`src/rtl/ga_pkg.sv`:
```
// rtl/ga_pkg.sv - shared state encoding and default widths for the GA generation controller
package ga_pkg;

  localparam int INT8_LENGTH_DEFAULT    = 8;
  localparam int IND_FIT_LENGTH_DEFAULT = 10;

  typedef enum logic [2:0] {
    ST_IDLE  = 3'd0,
    ST_LOAD  = 3'd1,
    ST_EVAL  = 3'd2,
    ST_XOVER = 3'd3,
    ST_MUT   = 3'd4,
    ST_DONE  = 3'd5
  } ga_state_t;

endpackage

```
`src/rtl/ga_min_tracker.sv`:
```
// rtl/ga_min_tracker.sv - running minimum fitness and its index; ties keep the earlier holder
module ga_min_tracker #(
  parameter int IDX_W = 8,
  parameter int FIT_W = 10
) (
  input  logic             clk,
  input  logic             rst,
  input  logic             i_clear,
  input  logic             i_upd,
  input  logic [FIT_W-1:0] i_fit,
  input  logic [IDX_W-1:0] i_idx,
  output logic [FIT_W-1:0] o_min,
  output logic [IDX_W-1:0] o_argmin
);

  // clear arms the tracker with the worst possible fitness; strict compare keeps the first minimum
  always_ff @(posedge clk or posedge rst) begin
    if (rst) begin
      o_min    <= '0;
      o_argmin <= '0;
    end else if (i_clear) begin
      o_min    <= '1;
      o_argmin <= '0;
    end else if (i_upd && (i_fit < o_min)) begin
      o_min    <= i_fit;
      o_argmin <= i_idx;
    end
  end

endmodule

```
`src/rtl/ga_gen_ctrl.sv`:
```
// rtl/ga_gen_ctrl.sv - GA generation sequencer (load, eval, crossover, mutation); GA_ELITISM_EN skips best_idx in XOVER/MUT
module ga_gen_ctrl
  import ga_pkg::*;
#(
  parameter int INT8_LENGTH    = INT8_LENGTH_DEFAULT,
  parameter int IND_FIT_LENGTH = IND_FIT_LENGTH_DEFAULT
) (
  input  logic                      clk,
  input  logic                      rst,
  input  logic                      start,
  input  logic [INT8_LENGTH-1:0]    Num_generations,
  input  logic [INT8_LENGTH-1:0]    Pop_size,
  input  logic [INT8_LENGTH-1:0]    crossoverFraction,
  input  logic                      load_valid,
  output logic                      load_ready,
  output logic                      eval_req,
  output logic [INT8_LENGTH-1:0]    eval_idx,
  input  logic                      eval_ack,
  input  logic [IND_FIT_LENGTH-1:0] eval_fit,
  output logic                      xover_req,
  output logic [INT8_LENGTH-1:0]    xover_idx,
  input  logic                      xover_ack,
  output logic                      mut_req,
  output logic [INT8_LENGTH-1:0]    mut_idx,
  input  logic                      mut_ack,
  output logic                      busy,
  output logic                      done,
  output logic [INT8_LENGTH-1:0]    gen_cnt,
  output logic [IND_FIT_LENGTH-1:0] Min_fit_out,
  output logic [INT8_LENGTH-1:0]    best_idx
);

  localparam int W = INT8_LENGTH;
  localparam logic [W-1:0] ONE = {{(W-1){1'b0}}, 1'b1};

  ga_state_t      r_state;
  logic [W-1:0]   r_num_gen;
  logic [W-1:0]   r_pop;
  logic [W-1:0]   r_xfrac;
  logic [W-1:0]   r_cnt;     // items completed in the current phase / load beats
  logic [W-1:0]   r_idx;     // next candidate index before any elitism skip

  logic [2*W-1:0] w_prod;
  logic [W-1:0]   w_nx;
  logic [W-1:0]   w_mut_n;
  logic [W-1:0]   w_issue_idx;
  logic [W-1:0]   w_cnt_nxt;
  logic           w_skip;
  logic           w_clear;
  logic           w_upd;

  assign w_prod    = {{W{1'b0}}, r_pop} * {{W{1'b0}}, r_xfrac};
  assign w_nx      = w_prod[2*W-1:W];
  assign w_cnt_nxt = r_cnt + ONE;

`ifdef GA_ELITISM_EN
  // the elite individual is never crossed or mutated, so MUT has one item fewer
  assign w_skip  = (r_idx == best_idx);
  assign w_mut_n = r_pop - ONE;
`else
  assign w_skip  = 1'b0;
  assign w_mut_n = r_pop;
`endif

  // skipping is folded into the issued index so no idle cycle is spent on the elite
  assign w_issue_idx = w_skip ? (r_idx + ONE) : r_idx;
  assign w_clear     = (r_state == ST_IDLE) && start;
  assign w_upd       = (r_state == ST_EVAL) && eval_req && eval_ack;

  ga_min_tracker #(
    .IDX_W (W),
    .FIT_W (IND_FIT_LENGTH)
  ) u_min_tracker (
    .clk      (clk),
    .rst      (rst),
    .i_clear  (w_clear),
    .i_upd    (w_upd),
    .i_fit    (eval_fit),
    .i_idx    (eval_idx),
    .o_min    (Min_fit_out),
    .o_argmin (best_idx)
  );

  // phase sequencer; a low req is raised next cycle, an acked req drops for one cycle
  always_ff @(posedge clk or posedge rst) begin
    if (rst) begin
      r_state    <= ST_IDLE;
      r_num_gen  <= '0;
      r_pop      <= '0;
      r_xfrac    <= '0;
      r_cnt      <= '0;
      r_idx      <= '0;
      load_ready <= 1'b0;
      eval_req   <= 1'b0;
      eval_idx   <= '0;
      xover_req  <= 1'b0;
      xover_idx  <= '0;
      mut_req    <= 1'b0;
      mut_idx    <= '0;
      busy       <= 1'b0;
      done       <= 1'b0;
      gen_cnt    <= '0;
    end else begin
      done <= 1'b0;
      case (r_state)
        ST_IDLE: begin
          if (start) begin
            r_num_gen <= Num_generations;
            r_pop     <= Pop_size;
            r_xfrac   <= crossoverFraction;
            r_cnt     <= '0;
            r_idx     <= '0;
            gen_cnt   <= '0;
            busy      <= 1'b1;
            if (Pop_size == '0) begin
              done    <= 1'b1;
              r_state <= ST_DONE;
            end else begin
              load_ready <= 1'b1;
              r_state    <= ST_LOAD;
            end
          end
        end

        ST_LOAD: begin
          if (load_valid && load_ready) begin
            if (w_cnt_nxt == r_pop) begin
              load_ready <= 1'b0;
              r_cnt      <= '0;
              r_idx      <= '0;
              r_state    <= ST_EVAL;
            end else begin
              r_cnt <= w_cnt_nxt;
            end
          end
        end

        ST_EVAL: begin
          if (!eval_req) begin
            eval_req <= 1'b1;
            eval_idx <= r_idx;
            r_idx    <= r_idx + ONE;
          end else if (eval_ack) begin
            eval_req <= 1'b0;
            if (w_cnt_nxt == r_pop) begin
              r_cnt <= '0;
              r_idx <= '0;
              if (gen_cnt == r_num_gen) begin
                done    <= 1'b1;
                r_state <= ST_DONE;
              end else if (w_nx != '0) begin
                r_state <= ST_XOVER;
              end else if (w_mut_n != '0) begin
                r_state <= ST_MUT;
              end else begin
                gen_cnt <= gen_cnt + ONE;
              end
            end else begin
              r_cnt <= w_cnt_nxt;
            end
          end
        end

        ST_XOVER: begin
          if (!xover_req) begin
            xover_req <= 1'b1;
            xover_idx <= w_issue_idx;
            r_idx     <= w_issue_idx + ONE;
          end else if (xover_ack) begin
            xover_req <= 1'b0;
            if (w_cnt_nxt == w_nx) begin
              r_cnt <= '0;
              r_idx <= '0;
              if (w_mut_n != '0) begin
                r_state <= ST_MUT;
              end else begin
                gen_cnt <= gen_cnt + ONE;
                r_state <= ST_EVAL;
              end
            end else begin
              r_cnt <= w_cnt_nxt;
            end
          end
        end

        ST_MUT: begin
          if (!mut_req) begin
            mut_req <= 1'b1;
            mut_idx <= w_issue_idx;
            r_idx   <= w_issue_idx + ONE;
          end else if (mut_ack) begin
            mut_req <= 1'b0;
            if (w_cnt_nxt == w_mut_n) begin
              r_cnt   <= '0;
              r_idx   <= '0;
              gen_cnt <= gen_cnt + ONE;
              r_state <= ST_EVAL;
            end else begin
              r_cnt <= w_cnt_nxt;
            end
          end
        end

        ST_DONE: begin
          busy    <= 1'b0;
          r_state <= ST_IDLE;
        end

        default: begin
          r_state <= ST_IDLE;
        end
      endcase
    end
  end

endmodule

```
`config.mk`:
```
export PLATFORM = ihp-sg13g2
export DESIGN_NAME = ga_gen_ctrl
export DESIGN_NICKNAME = d
export VERILOG_FILES = /design/src/rtl/ga_pkg.sv /design/src/rtl/ga_min_tracker.sv /design/src/rtl/ga_gen_ctrl.sv
export SDC_FILE = /design/constraint.sdc
export NUM_CORES = 1
export LEC_CHECK = 0
export BUFFER_PORTS_ARGS = -buffer_cell sg13g2_buf_1
export CELL_PAD_IN_SITES_DETAIL_PLACEMENT = 0
export CELL_PAD_IN_SITES_GLOBAL_PLACEMENT = 1
export CORE_MARGIN = 24
export CORE_UTILIZATION = 48
export CTS_BUF_LIST = sg13g2_buf_8
export DETAILED_ROUTE_END_ITERATION = 10
export PLACE_DENSITY_LB_ADDON = 0.12
export SETUP_SLACK_MARGIN = 0.5
export SLEW_MARGIN = 0
export SYNTH_ARGS = -nofsm -noshare
export SYNTH_HDL_FRONTEND = slang
export SYNTH_HIERARCHICAL = 1
export SYNTH_SLANG_ARGS = --single-unit
```
`constraint.sdc`:
```
create_clock -name clk -period 3.6 [get_ports clk]
set_input_delay 0.72 -clock clk [delete_from_list [all_inputs] [get_ports clk]]
set_output_delay 0.72 -clock clk [all_outputs]
set_load 0.1 [all_outputs]
```
`ihp-sg13g2_excerpts/config.mk`:
```
# From ihp-sg13g2/config.mk (excerpt)
# A value set with ?= is a default, which the design's own settings replace.
export DONT_USE_CELLS += \
sg13g2_lgcp_1 \
sg13g2_sighold \
sg13g2_slgcp_1 \
sg13g2_dfrbp_2
export IO_PLACER_V ?= Metal2
export IO_PLACER_H ?= Metal3
export MIN_ROUTING_LAYER    ?= Metal2
export MAX_ROUTING_LAYER    ?= Metal5
```
`ihp-sg13g2_excerpts/tech.lef`:
```
# From ihp-sg13g2/lef/sg13g2_tech.lef (excerpt)
LAYER Metal1
  TYPE ROUTING ;
  DIRECTION HORIZONTAL ;
  PITCH 0.42 ;
  WIDTH 0.16 ;
END Metal1
LAYER Metal2
  TYPE ROUTING ;
  DIRECTION VERTICAL ;
  PITCH 0.48 ;
  WIDTH 0.20 ;
END Metal2
LAYER Metal3
  TYPE ROUTING ;
  DIRECTION HORIZONTAL ;
  PITCH 0.42 ;
  WIDTH 0.20 ;
END Metal3
LAYER Metal4
  TYPE ROUTING ;
  DIRECTION VERTICAL ;
  PITCH 0.48 ;
  WIDTH 0.20 ;
END Metal4
LAYER Metal5
  TYPE ROUTING ;
  DIRECTION HORIZONTAL ;
  PITCH 0.42 ;
  WIDTH 0.20 ;
END Metal5
# From ihp-sg13g2/lef/sg13g2_stdcell.lef (excerpt)
SITE CoreSite
  CLASS CORE ;
  SIZE 0.48 BY 3.78 ;
END CoreSite
```
`ihp-sg13g2_excerpts/setRC.tcl`:
```
# From ihp-sg13g2/setRC.tcl (excerpt)
# Resistance in kohm and capacitance in pF, per um of wire. Final timing uses extracted values instead.
set_layer_rc -layer Metal2 -resistance 2.53519E-03 -capacitance 1.69121E-04
set_layer_rc -layer Metal3 -resistance 1.54329E-03 -capacitance 1.82832E-04
set_layer_rc -layer Metal4 -resistance 6.31424E-04 -capacitance 1.66454E-04
set_layer_rc -layer Metal5 -resistance 6.84051E-04 -capacitance 8.57431E-05
set_wire_rc -signal -resistance 2.07259E-03 -capacitance 1.73072E-04
set_wire_rc -clock -resistance 2.48603E-03 -capacitance 1.44812E-04
```
`ihp-sg13g2_excerpts/cells.lib`:
```
/* Parts of the Liberty data used for synthesis and timing (excerpt, values as in the source).
   Cells: for some kinds of gate, the type with the most instances after synthesis. Some cells of
   the worst setup path after layout are included. Some of that path's arcs have their delay table,
   with only the index points near the path's slews and loads. Of an arc's conditions, only those
   that set its delay on the path are kept. Further tables are examples, with their first few index
   points only. Other cells, attributes and tables are omitted. */
/* ihp-sg13g2/lib/sg13g2_stdcell_typ_1p20V_25C.lib */
library (sg13g2_stdcell_typ_1p20V_25C) {
  delay_model : table_lookup;
  capacitive_load_unit (1,pf);
  leakage_power_unit : "1pW";
  time_unit : "1ns";
  voltage_unit : "1V";
  nom_temperature : 25;
  nom_voltage : 1.2;
  operating_conditions (sg13g2_stdcell_typ_1p20V_25C) {
    process : 1;
    temperature : 25;
    voltage : 1.2;
  }
  power_lut_template (POWER_7x7ds1) {
    variable_1 : input_transition_time;
    variable_2 : total_output_net_capacitance;
  }
  lu_table_template (TIMING_DELAY_7x7ds1) {
    variable_1 : input_net_transition;
    variable_2 : total_output_net_capacitance;
  }
  power_lut_template (passive_POWER_7x1ds1) {
    variable_1 : input_transition_time;
  }
  cell (sg13g2_a221oi_1) {
    area : 14.5152;
    pin (Y) {
      direction : "output";
      function : "!((A1*A2)+(B1*B2)+C1)";
      timing () {
        related_pin : "B2";
        timing_sense : negative_unate;
        timing_type : combinational;
        when : "(A1 * !A2 * B1 * !C1)";
        cell_rise (TIMING_DELAY_7x7ds1) {
          index_1 ("0.0186, 0.0966, 0.174");
          index_2 ("0.001, 0.0234");
          values ( \
            "0.107336, 0.3069", \
            "0.136267, 0.33759", \
            "0.157489, 0.364341" \
          );
        }
      }
    }
    pin (A1) {
      direction : "input";
      capacitance : 0.00296655;
    }
    pin (A2) {
      direction : "input";
      capacitance : 0.00300247;
    }
    pin (B1) {
      direction : "input";
      capacitance : 0.00292453;
    }
    pin (B2) {
      direction : "input";
      capacitance : 0.00302059;
    }
    pin (C1) {
      direction : "input";
      capacitance : 0.0028559;
    }
  }
  cell (sg13g2_and2_1) {
    area : 9.072;
    pin (X) {
      direction : "output";
      function : "(A*B)";
      timing () {
        related_pin : "B";
        timing_sense : positive_unate;
        timing_type : combinational;
        cell_fall (TIMING_DELAY_7x7ds1) {
          index_1 ("0.0186, 0.0966, 0.174");
          index_2 ("0.001, 0.0234");
          values ( \
            "0.0614448, 0.117965", \
            "0.0973659, 0.155017", \
            "0.120862, 0.179861" \
          );
        }
      }
    }
    pin (A) {
      direction : "input";
      capacitance : 0.00254256;
    }
    pin (B) {
      direction : "input";
      capacitance : 0.00253612;
    }
  }
  cell (sg13g2_buf_8) {
    area : 23.5872;
    pin (X) {
      direction : "output";
      function : "A";
      timing () {
        related_pin : "A";
        timing_sense : positive_unate;
        timing_type : combinational;
        cell_rise (TIMING_DELAY_7x7ds1) {
          index_1 ("0.0186, 0.0966");
          index_2 ("0.001, 0.1872");
          values ( \
            "0.0558704, 0.128711", \
            "0.0936785, 0.167695" \
          );
        }
      }
    }
    pin (A) {
      direction : "input";
      capacitance : 0.00856578;
    }
  }
  cell (sg13g2_dfrbpq_1) {
    area : 48.9888;
    cell_leakage_power : 510.516;
    pin (Q) {
      direction : "output";
      function : "IQ";
    }
    pin (CLK) {
      direction : "input";
      capacitance : 0.00276968;
      internal_power () {
        rise_power (passive_POWER_7x1ds1) {
          index_1 ("0.0186, 0.0966");
          values ( \
            "0.0110468, 0.0106605" \
          );
        }
      }
    }
    pin (D) {
      direction : "input";
      capacitance : 0.00141962;
    }
    pin (RESET_B) {
      direction : "input";
      capacitance : 0.00508666;
    }
    ff (IQ,IQN) {
      clear : "RESET_B'";
      clocked_on : "CLK";
      next_state : "D";
    }
  }
  cell (sg13g2_dfrbpq_2) {
    area : 50.8032;
    pin (Q) {
      direction : "output";
      function : "IQ";
      timing () {
        related_pin : "CLK";
        timing_sense : non_unate;
        timing_type : rising_edge;
        cell_fall (TIMING_DELAY_7x7ds1) {
          index_1 ("0.0186, 0.0966");
          index_2 ("0.001, 0.0468");
          values ( \
            "0.166796, 0.229169", \
            "0.204373, 0.266674" \
          );
        }
      }
    }
    pin (CLK) {
      direction : "input";
      capacitance : 0.00277906;
    }
    pin (D) {
      direction : "input";
      capacitance : 0.00142328;
    }
    pin (RESET_B) {
      direction : "input";
      capacitance : 0.00513072;
    }
    ff (IQ,IQN) {
      clear : "RESET_B'";
      clocked_on : "CLK";
      next_state : "D";
    }
  }
  cell (sg13g2_mux2_1) {
    area : 18.144;
    pin (X) {
      direction : "output";
      function : "(!S*A0)+(S*A1)";
      timing () {
        related_pin : "A1";
        timing_sense : positive_unate;
        timing_type : combinational;
        cell_fall (TIMING_DELAY_7x7ds1) {
          index_1 ("0.0186, 0.0966");
          index_2 ("0.001, 0.0234, 0.039");
          values ( \
            "0.0969935, 0.171768, 0.209285", \
            "0.128675, 0.204437, 0.242149" \
          );
        }
      }
    }
    pin (A0) {
      direction : "input";
      capacitance : 0.00278055;
    }
    pin (A1) {
      direction : "input";
      capacitance : 0.00288461;
    }
    pin (S) {
      direction : "input";
      capacitance : 0.00505031;
    }
  }
  cell (sg13g2_nand2_1) {
    area : 7.2576;
    cell_leakage_power : 81.2456;
    pin (Y) {
      direction : "output";
      function : "!(A*B)";
      internal_power () {
        related_pin : "B";
        rise_power (POWER_7x7ds1) {
          index_1 ("0.0186, 0.0966, 0.174");
          index_2 ("0.001, 0.0234, 0.039");
          values ( \
            "0.00191815, 0.00206323, 0.00203896", \
            "0.00176814, 0.00192937, 0.00193448", \
            "0.00188254, 0.00186873, 0.00190522" \
          );
        }
      }
    }
    pin (A) {
      direction : "input";
      capacitance : 0.00288593;
    }
    pin (B) {
      direction : "input";
      capacitance : 0.00297812;
    }
  }
  cell (sg13g2_nand3_1) {
    area : 9.072;
    pin (Y) {
      direction : "output";
      function : "!(A*B*C)";
      timing () {
        related_pin : "C";
        timing_sense : negative_unate;
        timing_type : combinational;
        cell_fall (TIMING_DELAY_7x7ds1) {
          index_1 ("0.0186, 0.0966");
          index_2 ("0.001, 0.0234");
          values ( \
            "0.0571511, 0.192513", \
            "0.0828929, 0.223763" \
          );
        }
      }
    }
    pin (A) {
      direction : "input";
      capacitance : 0.00287977;
    }
    pin (B) {
      direction : "input";
      capacitance : 0.00300949;
    }
    pin (C) {
      direction : "input";
      capacitance : 0.00297917;
    }
  }
  cell (sg13g2_o21ai_1) {
    area : 9.072;
    cell_leakage_power : 126.64;
    pin (Y) {
      direction : "output";
      function : "!((A1+A2)*B1)";
    }
    pin (A1) {
      direction : "input";
      capacitance : 0.00337155;
    }
    pin (A2) {
      direction : "input";
      capacitance : 0.0033406;
    }
    pin (B1) {
      direction : "input";
      capacitance : 0.00320963;
    }
  }
  cell (sg13g2_or3_1) {
    area : 12.7008;
    pin (X) {
      direction : "output";
      function : "(A+B+C)";
      timing () {
        related_pin : "B";
        timing_sense : positive_unate;
        timing_type : combinational;
        cell_fall (TIMING_DELAY_7x7ds1) {
          index_1 ("0.0186, 0.0966");
          index_2 ("0.001, 0.0234");
          values ( \
            "0.128107, 0.203094", \
            "0.156272, 0.231527" \
          );
        }
      }
    }
    pin (A) {
      direction : "input";
      capacitance : 0.00259423;
    }
    pin (B) {
      direction : "input";
      capacitance : 0.00252763;
    }
    pin (C) {
      direction : "input";
      capacitance : 0.00240308;
    }
  }
}
```
; ---- Yosys cells after proc, flatten, opt, wreduce, memory -nomap -nowiden
; Index checks and enable logic that the tools add are counted.
[totals]
word_cells = 153
input_bits = 41
register_bits = 99
out_inout_bits = 56
[op_classes]
n_bitwise = 3
n_addsub = 3
n_lt_le_gt_ge = 1
n_reduce_logical = 24
mul = 1
muxes = 75
eq_ne = 28
[ops]
columns = op, n
row1 = $mux W8, 33
row2 = $pmux W8 S5, 2
row3 = $mux W3, 16
row4 = $pmux W8 S4, 1
row5 = $ne A2 B2 Y1 const B, 14
row6 = $add A8 B1 Y8 const B, 3
row7 = $eq A8 B8 Y1, 3
row8 = $mux W10, 2
row9 = $mux W1, 17
row10 = $mul A8 B8 Y16, 1
row11 = $reduce_bool A8 Y1, 2
row12 = $pmux W3 S5, 1
row13 = $reduce_and A13 Y1, 1
row14 = $ne A3 B3 Y1 const B, 4
row15 = $reduce_and A11 Y1, 1
row16 = $lt A10 B10 Y1, 1
row17 = $reduce_and A2 Y1, 5
row18 = $reduce_and A9 Y1, 1
row19 = $logic_not A8 Y1, 1
row20 = $reduce_and A7 Y1, 1
row21 = $eq A3 B2 Y1 const B, 2
row22 = $eq A3 B3 Y1 const B, 2
row23 = $pmux W1 S2, 3
row24 = $reduce_bool A2 Y1, 3
row25 = other kinds (9), 15

; ---- Logic depth before layout (Yosys ltp)
[logic_depth]
depth_word = 8
mapped_depth = 23
depth_no_buf = 17

; ---- Hierarchy
; Netlist, hierarchy kept.
[by_module_without_submodules]
columns = module, cells_each, area_each_um2, seq_area_each_um2, instances
row1 = ga_gen_ctrl, 943, 13084.2, 3968.1, 1
row2 = ga_min_tracker, 110, 1952.2, 881.8, 1

; ---- Worst setup path after synthesis
; OpenSTA, ideal clock, no wires.
[synth_path]
path_kind = register to register
from = register r_xfrac[5]
to = register gen_cnt[5]
setup_ns = 0.121
required_time_ns = 3.479
path_slack_ns = 0.613
n_path_buf = 4
period_less_slack_ns = 2.987
stages_incl_launch_ff = 22
arrival_time_ns = 2.866
cell_sequence = dfrbpq_1 > buf_16 > buf_16 > a22oi_1 > o21ai_1 > xor2_1 > xnor2_1 > xor2_1 > xnor2_1 > xor2_1 > a21o_2 > buf_8 > nor3_2 > nand2b_1 > a221oi_1 > and4_1 > nand4_1 > or3_1 > a221oi_1 > buf_8 > o21ai_1 > a21o_1
[synth_via]
elab_chain_len = 4
elab_cells_between_ends = 6
classes_between = mul: 1 / eq/ne: 3 / reduce/logical: 2
[synth_rtl]
columns = item, line
row1 = from (decl), ga_gen_ctrl.sv:39  ; logic [W-1:0] r_xfrac;
row2 = from (signal assigned), ga_gen_ctrl.sv:110  ; r_xfrac <= crossoverFraction;
row3 = $mul A8 B8 Y16 (*), ga_gen_ctrl.sv:52  ; assign w_prod = {{W{1'b0}}, r_pop} * {{W{1'b0}}, r_xfrac};
row4 = $eq A8 B8 Y1 / $reduce_bool A8 Y1 (equally long branches), "ga_gen_ctrl.sv:171, ga_gen_ctrl.sv:151"
row5 = $ne A2 B2 Y1 (no line), -
row6 = $reduce_and A13 Y1 (no line) (*), -
row7 = to (signal assigned), ga_gen_ctrl.sv:156  ; gen_cnt <= gen_cnt + ONE;
row8 = to (signal assigned), ga_gen_ctrl.sv:177  ; gen_cnt <= gen_cnt + ONE;
row9 = to (signal assigned), ga_gen_ctrl.sv:196  ; gen_cnt <= gen_cnt + ONE;
row10 = to (decl), ga_gen_ctrl.sv:28  ; output logic [INT8_LENGTH-1:0] gen_cnt,
; Mark *: on every way between the ends. The rest lies on a longest branch, timed or not.
; A chain may end at the register's enable or synchronous reset.

; ---- Worst setup path in the final report
[layout_path]
from = register r_pop[2]
to = register gen_cnt[4]
[layout_via]
elab_chain_len = 8
elab_cells_between_ends = 20
classes_between = mul: 1 / eq/ne: 6 / mux: 10 / reduce/logical: 3
[layout_rtl]
columns = item, line
row1 = from (decl), ga_gen_ctrl.sv:38  ; logic [W-1:0] r_pop;
row2 = from (signal assigned), ga_gen_ctrl.sv:109  ; r_pop <= Pop_size;
row3 = branches (longest 8 deep; another with $mul A8 B8 Y16), -
; Several ways; the timed one is not identified. The select of a mux whose other input is x is not followed.

; ---- Cells and area after synthesis, for the excerpt's cell types
[synth_cell_usage]
columns = cell_type, n, total_area_um2
row1 = nand2_1, 112, 812.9
row2 = dfrbpq_1, 99, 4849.9
row3 = o21ai_1, 71, 644.1
row4 = mux2_1, 69, 1251.9
row5 = nand3_1, 37, 335.7
row6 = and2_1, 28, 254.0
row7 = a221oi_1, 13, 188.7
row8 = buf_8, 9, 212.3
row9 = or3_1, 8, 101.6
row10 = types not in the excerpt (31), 607, 6385.3
row11 = all cells, 1053, 15036.4

; ---- Slew, load and delay along the final worst setup path
; With extracted wires. A load is pins plus wire; the timer also models wire resistance, so a delay can differ from the table's value at that load.
[layout_path_start]
path_kind = register to register
launch_clk_at_ns = 0.2428
[layout_path_arcs]
columns = cell_type, pins, edge_in_out, input_wire_delay_ns, input_slew_ns, fanout, output_load_pF, arc_delay_ns, out_arrival_ns
row1 = dfrbpq_2, CLK to Q, rise to fall, 0.0000, 0.0355, 5, 0.0278, 0.2111, 0.4540
row2 = buf_8, A to X, fall to fall, 0.0004, 0.0550, 7, 0.0414, 0.0944, 0.5487
row3 = xnor2_1, A to Y, fall to fall, 0.0007, 0.0310, 2, 0.0080, 0.1072, 0.6566
row4 = a22oi_1, A2 to Y, fall to rise, 0.0001, 0.0655, 1, 0.0041, 0.0979, 0.7545
row5 = nand3_1, C to Y, rise to fall, 0.0000, 0.0756, 2, 0.0150, 0.1629, 0.9175
row6 = o21ai_1, A2 to Y, fall to rise, 0.0003, 0.1438, 3, 0.0116, 0.1826, 1.1003
row7 = buf_2, A to X, rise to rise, 0.0001, 0.1571, 5, 0.0185, 0.1400, 1.2405
row8 = nand4_1, C to Y, rise to fall, 0.0001, 0.0519, 1, 0.0038, 0.1124, 1.3529
row9 = mux2_1, A1 to X, fall to fall, 0.0000, 0.0942, 2, 0.0076, 0.1499, 1.5029
row10 = a21o_1, A2 to X, fall to fall, 0.0001, 0.0478, 5, 0.0185, 0.1626, 1.6655
row11 = and2_1, B to X, fall to fall, 0.0002, 0.0730, 1, 0.0033, 0.0925, 1.7582
row12 = a21o_2, B1 to X, fall to fall, 0.0000, 0.0270, 2, 0.0144, 0.1420, 1.9002
row13 = a22oi_1, A1 to Y, fall to rise, 0.0000, 0.0462, 2, 0.0092, 0.1124, 2.0127
row14 = buf_2, A to X, rise to rise, 0.0001, 0.1157, 2, 0.0118, 0.1163, 2.1290
row15 = buf_1, A to X, rise to rise, 0.0001, 0.0383, 1, 0.0063, 0.0737, 2.2029
row16 = or4_1, D to X, rise to rise, 0.0001, 0.0353, 1, 0.0033, 0.0723, 2.2753
row17 = and4_1, A to X, rise to rise, 0.0000, 0.0279, 1, 0.0056, 0.1343, 2.4097
row18 = nand4_1, A to Y, rise to fall, 0.0000, 0.0480, 1, 0.0052, 0.1011, 2.5108
row19 = buf_4, A to X, fall to fall, 0.0000, 0.0953, 3, 0.0206, 0.1129, 2.6238
row20 = or3_1, B to X, fall to fall, 0.0005, 0.0320, 1, 0.0055, 0.1479, 2.7722
row21 = a221oi_1, B2 to Y, fall to rise, 0.0001, 0.0406, 1, 0.0047, 0.1488, 2.9211
row22 = buf_4, A to X, rise to rise, 0.0000, 0.1269, 8, 0.0537, 0.1676, 3.0887
row23 = buf_8, A to X, rise to rise, 0.0015, 0.0706, 3, 0.0255, 0.0907, 3.1809
row24 = a21oi_2, A1 to Y, rise to fall, 0.0003, 0.0279, 1, 0.0045, 0.0470, 3.2282
row25 = a21o_1, B1 to X, fall to fall, 0.0000, 0.0393, 1, 0.0039, 0.1070, 3.3353
[layout_capture]
arrival_time_ns = 3.3353
required_time_ns = 3.7258
path_slack_ns = 0.3905

==> metrics.log <==
INFO  metric outcome = finished with violations
INFO  metric violated_checks = fanout limit
INFO  metric critical_path_capture_point_type = register
INFO  metric grtUsageTotal = 0.08295
INFO  metric finalClockSkew = 10.83 ps
INFO  metric layout_area_overhead = 14.83%
INFO  metric hold_slack = 310.4 ps
INFO  metric seq_area_frac_synth = 0.3225
INFO  metric cts_buffers = 17
INFO  metric fin_crit_sh = 0.8915
INFO  metric worst-slew-pin-transition = 452.6 ps
INFO  metric reg2reg_setup_slack = 390 ps
INFO  metric detail_route.iter0.violations = 454
INFO  metric std_cell_rows = 46
INFO  metric fp.coreArea = 30710 um^2
INFO  metric insertedDiodeCount = 0
INFO  metric ctsLongestPathBuffers = 2
INFO  metric holdPathStages = 2
INFO  metric worst_setup_path_start_kind = register
INFO  metric detail_route.wl_per_cell = 24.96 um
INFO  metric route.detailed.drc = 0
INFO  metric min_delay_worst_endpoint = busy$_DFFE_PP0P_
INFO  metric synthDistinctLibCells = 40
INFO  metric maxCapViolCount = 0
INFO  metric worst-endpoint-arrival = 3340 ps
INFO  metric gp_congestion = 0.5117
INFO  metric die-area = 50630 um^2
INFO  metric final_wl = 32250 um
INFO  metric drt-vias-per-instance = 6.064
INFO  metric vias = 7835
INFO  metric initial_utilization = 0.4896
INFO  metric synth_area = 15040 um^2
INFO  metric syn_area_per_cell = 14.28 um^2
INFO  metric worstPathCellList = buf_8 -> xnor2_1 -> a22oi_1 -> nand3_1 -> o21ai_1 -> buf_2 -> nand4_1 -> mux2_1 -> a21o_1 -> and2_1 -> a21o_2 -> a22oi_1 -> buf_2 -> buf_1 -> or4_1 -> and4_1 -> nand4_1 -> buf_4 -> or3_1 -> a221oi_1 -> buf_4 -> buf_8 -> a21oi_2 -> a21o_1
INFO  metric layout.core_utilization = 0.5622
INFO  metric place.detailed.instances = 1159
INFO  metric cp_slowest_cell = dfrbpq_2
INFO  metric power.leakage = 917.5 nW
INFO  metric syn_inst = 1053
INFO  metric global_route.overflow_total = 0
INFO  metric cts_hold_repair.buffers = 0
INFO  metric required_time_of_the_critical_path = 3730 ps
INFO  metric max_freq = 311.6 MHz
INFO  metric ant_nets = 0
INFO  metric rsz_0062_raised_after_global_routing = true
INFO  metric final_hold_violation_count = 0
INFO  metric path_class = register to register
INFO  metric grt_first_pass_wirelength = 49950 um
INFO  metric finalSetupViolCount = 0
INFO  metric slew_violations = 0
INFO  metric design.portCount = 97
INFO  metric cellPowerDensity = 155.2 nW/um^2
INFO  metric htree_num_levels = 4
INFO  metric worstHoldPathType = register to register
INFO  metric timing.rr.end = gen_cnt[4]$_DFFE_PP0P_
INFO  metric floorplan.tapcells = 0
INFO  metric grt_antenna_before_repair = 0
INFO  metric timing.critical_path.slowest_cell_delay = 210 ps
INFO  metric grt_start_max_net_pins = 17
INFO  metric slew_headroom = 0.8195
INFO  metric number_of_max_fanout_violations_in_the_final_report = 1
INFO  metric clock_network_latency_to_the_later_pin_of_the_worst_skew_pair = 240 ps
INFO  metric first_global_vias = 7866
INFO  metric critical_path.max_fanout = 8
INFO  metric clkSlewWorstSetupHoldPaths = 40 ps
INFO  metric hold_path.startpoint = busy$_DFFE_PP0P_
INFO  metric synth_seq_cells = 99
INFO  metric nets = 1322
INFO  metric r2r-start = r_pop[2]$_DFFE_PP0P_
INFO  metric clock_sink_count = 99
INFO  metric floorplan.die.width = 225 um
INFO  metric cts_tree = done
INFO  metric placement.io_buffers = 96
INFO  metric highest_ir_drop_seen_on_vdd = 5603 uV
INFO  metric synthesis.nets = 1094
INFO  metric detail_route.first_pass.iterations = 5
INFO  metric synthesis.yosys.warnings = 4
INFO  metric synth_ff_type = dfrbpq_1
INFO  metric detailed_place_hpwl = 24970 um
INFO  metric tns = 0 ps
INFO  metric r2r.worst_path.cells = 24
INFO  metric drive_gt1_frac = 0.1146
INFO  metric die-height = 225 um
INFO  metric post-route-min-period = 3210 ps
INFO  metric cts.root.buffer_cell = buf_8
INFO  metric instances_no_fill = 1292
## layout by cell type (no fill, tap or decap), types with 8 or more instances in the layout
cell / instances
buf_1: 240
nand2_1: 102
dfrbpq_1: 85
o21ai_1: 71
xnor2_1: 70
mux2_1: 69
nor2_1: 64
inv_1: 54
or2_1: 38
nand3_1: 37
buf_8: 37
a22oi_1: 36
a21oi_1: 36
xor2_1: 31
buf_2: 31
nor3_1: 28
nor2b_1: 28
and2_1: 26
nand4_1: 26
a21o_1: 26
nand2b_1: 24
nand2_2: 16
dfrbpq_2: 14
a21oi_2: 13
a221oi_1: 13
mux2_2: 10
or3_1: 8
nand3b_1: 8
and3_1: 8
## worst max-delay path by stage
| stage | start | to | slack, ps | cells past startpoint |
|---|---|---|---|---|
| after floorplan | r_xfrac[5]$_DFFE_PP0P_ | gen_cnt[5]$_DFFE_PP0P_ | 610 | 21 |
| after global placement | r_xfrac[5]$_DFFE_PP0P_ | gen_cnt[7]$_DFFE_PP0P_ | 120 | 21 |
| after detailed placement | r_xfrac[6]$_DFFE_PP0P_ | gen_cnt[4]$_DFFE_PP0P_ | 60 | 19 |
| after CTS | r_pop[1]$_DFFE_PP0P_ | r_state[2]$_DFFE_PP0P_ | 500 | 26 |
| after global routing | r_xfrac[3]$_DFFE_PP0P_ | r_state[0]$_DFFE_PP0P_ | 170 | 25 |
| final | r_pop[2]$_DFFE_PP0P_ | gen_cnt[4]$_DFFE_PP0P_ | 390 | 24 |
## cell usage after synthesis (2+ instances only)
library cell | instances | area, um^2
a21o_1 | 26 | 330.2
a21o_2 | 2 | 29.03
a21oi_1 | 41 | 372.0
a21oi_2 | 8 | 116.1
a221oi_1 | 13 | 188.7
a22oi_1 | 36 | 390.5
and2_1 | 28 | 254.0
and3_1 | 9 | 114.3
and4_1 | 7 | 101.6
buf_1 | 52 | 377.4
buf_16 | 3 | 136.1
buf_2 | 17 | 154.2
buf_4 | 8 | 116.1
buf_8 | 9 | 212.3
dfrbpq_1 | 99 | 4850
inv_1 | 41 | 223.2
mux2_1 | 69 | 1252
mux2_2 | 10 | 199.6
nand2_1 | 112 | 812.9
nand2_2 | 6 | 65.32
nand2b_1 | 26 | 235.9
nand3_1 | 37 | 335.7
nand3b_1 | 8 | 101.6
nand4_1 | 26 | 283.0
nor2_1 | 65 | 471.7
nor2b_1 | 28 | 254.0
nor3_1 | 32 | 290.3
nor4_1 | 9 | 97.98
o21ai_1 | 71 | 644.1
or2_1 | 38 | 344.7
or3_1 | 8 | 101.6
or4_1 | 2 | 29.03
xnor2_1 | 70 | 1016
xor2_1 | 31 | 450.0
## layout make-up
class	instances	area, um^2
Clock inverter	13	70.76
Clock buffer	17	401.0
Inverter	41	223.2
Fill cell	1807	13450
Sequential cell	99	4875
Multi-Input combinational cell	824	9101
Timing Repair Buffer	298	2596
## kinds of logic after synthesis
family                 Yosys count  share of synthesized area
multiplexers                    79                    0.09653
AND/OR/NAND/NOR                447                     0.2646
AO/OA/AOI/OAI                  197                     0.1377
XOR/XNOR                       101                    0.09750
buffers and inverters          130                    0.08109
flip-flops                      99                     0.3225
## per-stage QoR
step | setup slack, ps | total power, mW | cell area (um^2)
floorplan | 612.9 | 1.938 | 15040
global placement | 116.9 | 2.023 | 15500
detailed placement | 59.01 | 2.024 | 15500
CTS | 501.4 | 2.680 | 16590
global route | 174.1 | 2.777 | 17270
finish | 390.5 | 2.680 | 17270
## worst max-delay path: cells and delay by family, from the launching register on
kind	cells	cell delay (ps)
xor gates and xnor gates	1	110
muxes	1	150
DFF	1	210
buffers and inverters	7	790
AOI/OAI and AO/OA	8	1000
and+or+nand+nor	7	810
## state kept, by name, indices dropped and copies added (netlist names)
signal,cells
mut_idx,8
done,1
xover_idx,8
load_ready,1
r_xfrac,8
gen_cnt,8
xover_req,1
eval_idx,8
u_min_tracker/o_argmin,8
u_min_tracker/o_min,10
r_num_gen,8
busy,1
eval_req,1
r_cnt,8
mut_req,1
r_state,3
r_pop,8
r_idx,8
## routing by layer
layer	share of wire	routed length [um]	vias to the layer above	track usage
Metal1	-	-	4146	-
Metal2	0.53	17080	3569	0.2016
Metal3	0.45	14500	118	0.1360
Metal4	0.021	663	2	0.001032
Metal5	0.00025	8	-	0
## timing repair
action / 4_1_cts / 5_1_grt
setup endpoints to repair: 27 / 27
pin swaps: 49 / 67
setup buffers: 57 / 46
gates resized for setup: 52 / 55
## power breakdown
| part | total (mW) | switching [mW] | internal, mW |
|---|---|---|---|
| sequential | 1.62 | 0.0601 | 1.56 |
| clock | 0.648 | 0.291 | 0.355 |
| combinational | 0.416 | 0.259 | 0.157 |
| total | 2.68 | 0.611 | 2.07 |
Note: power is estimated with default switching activity, not from simulation.
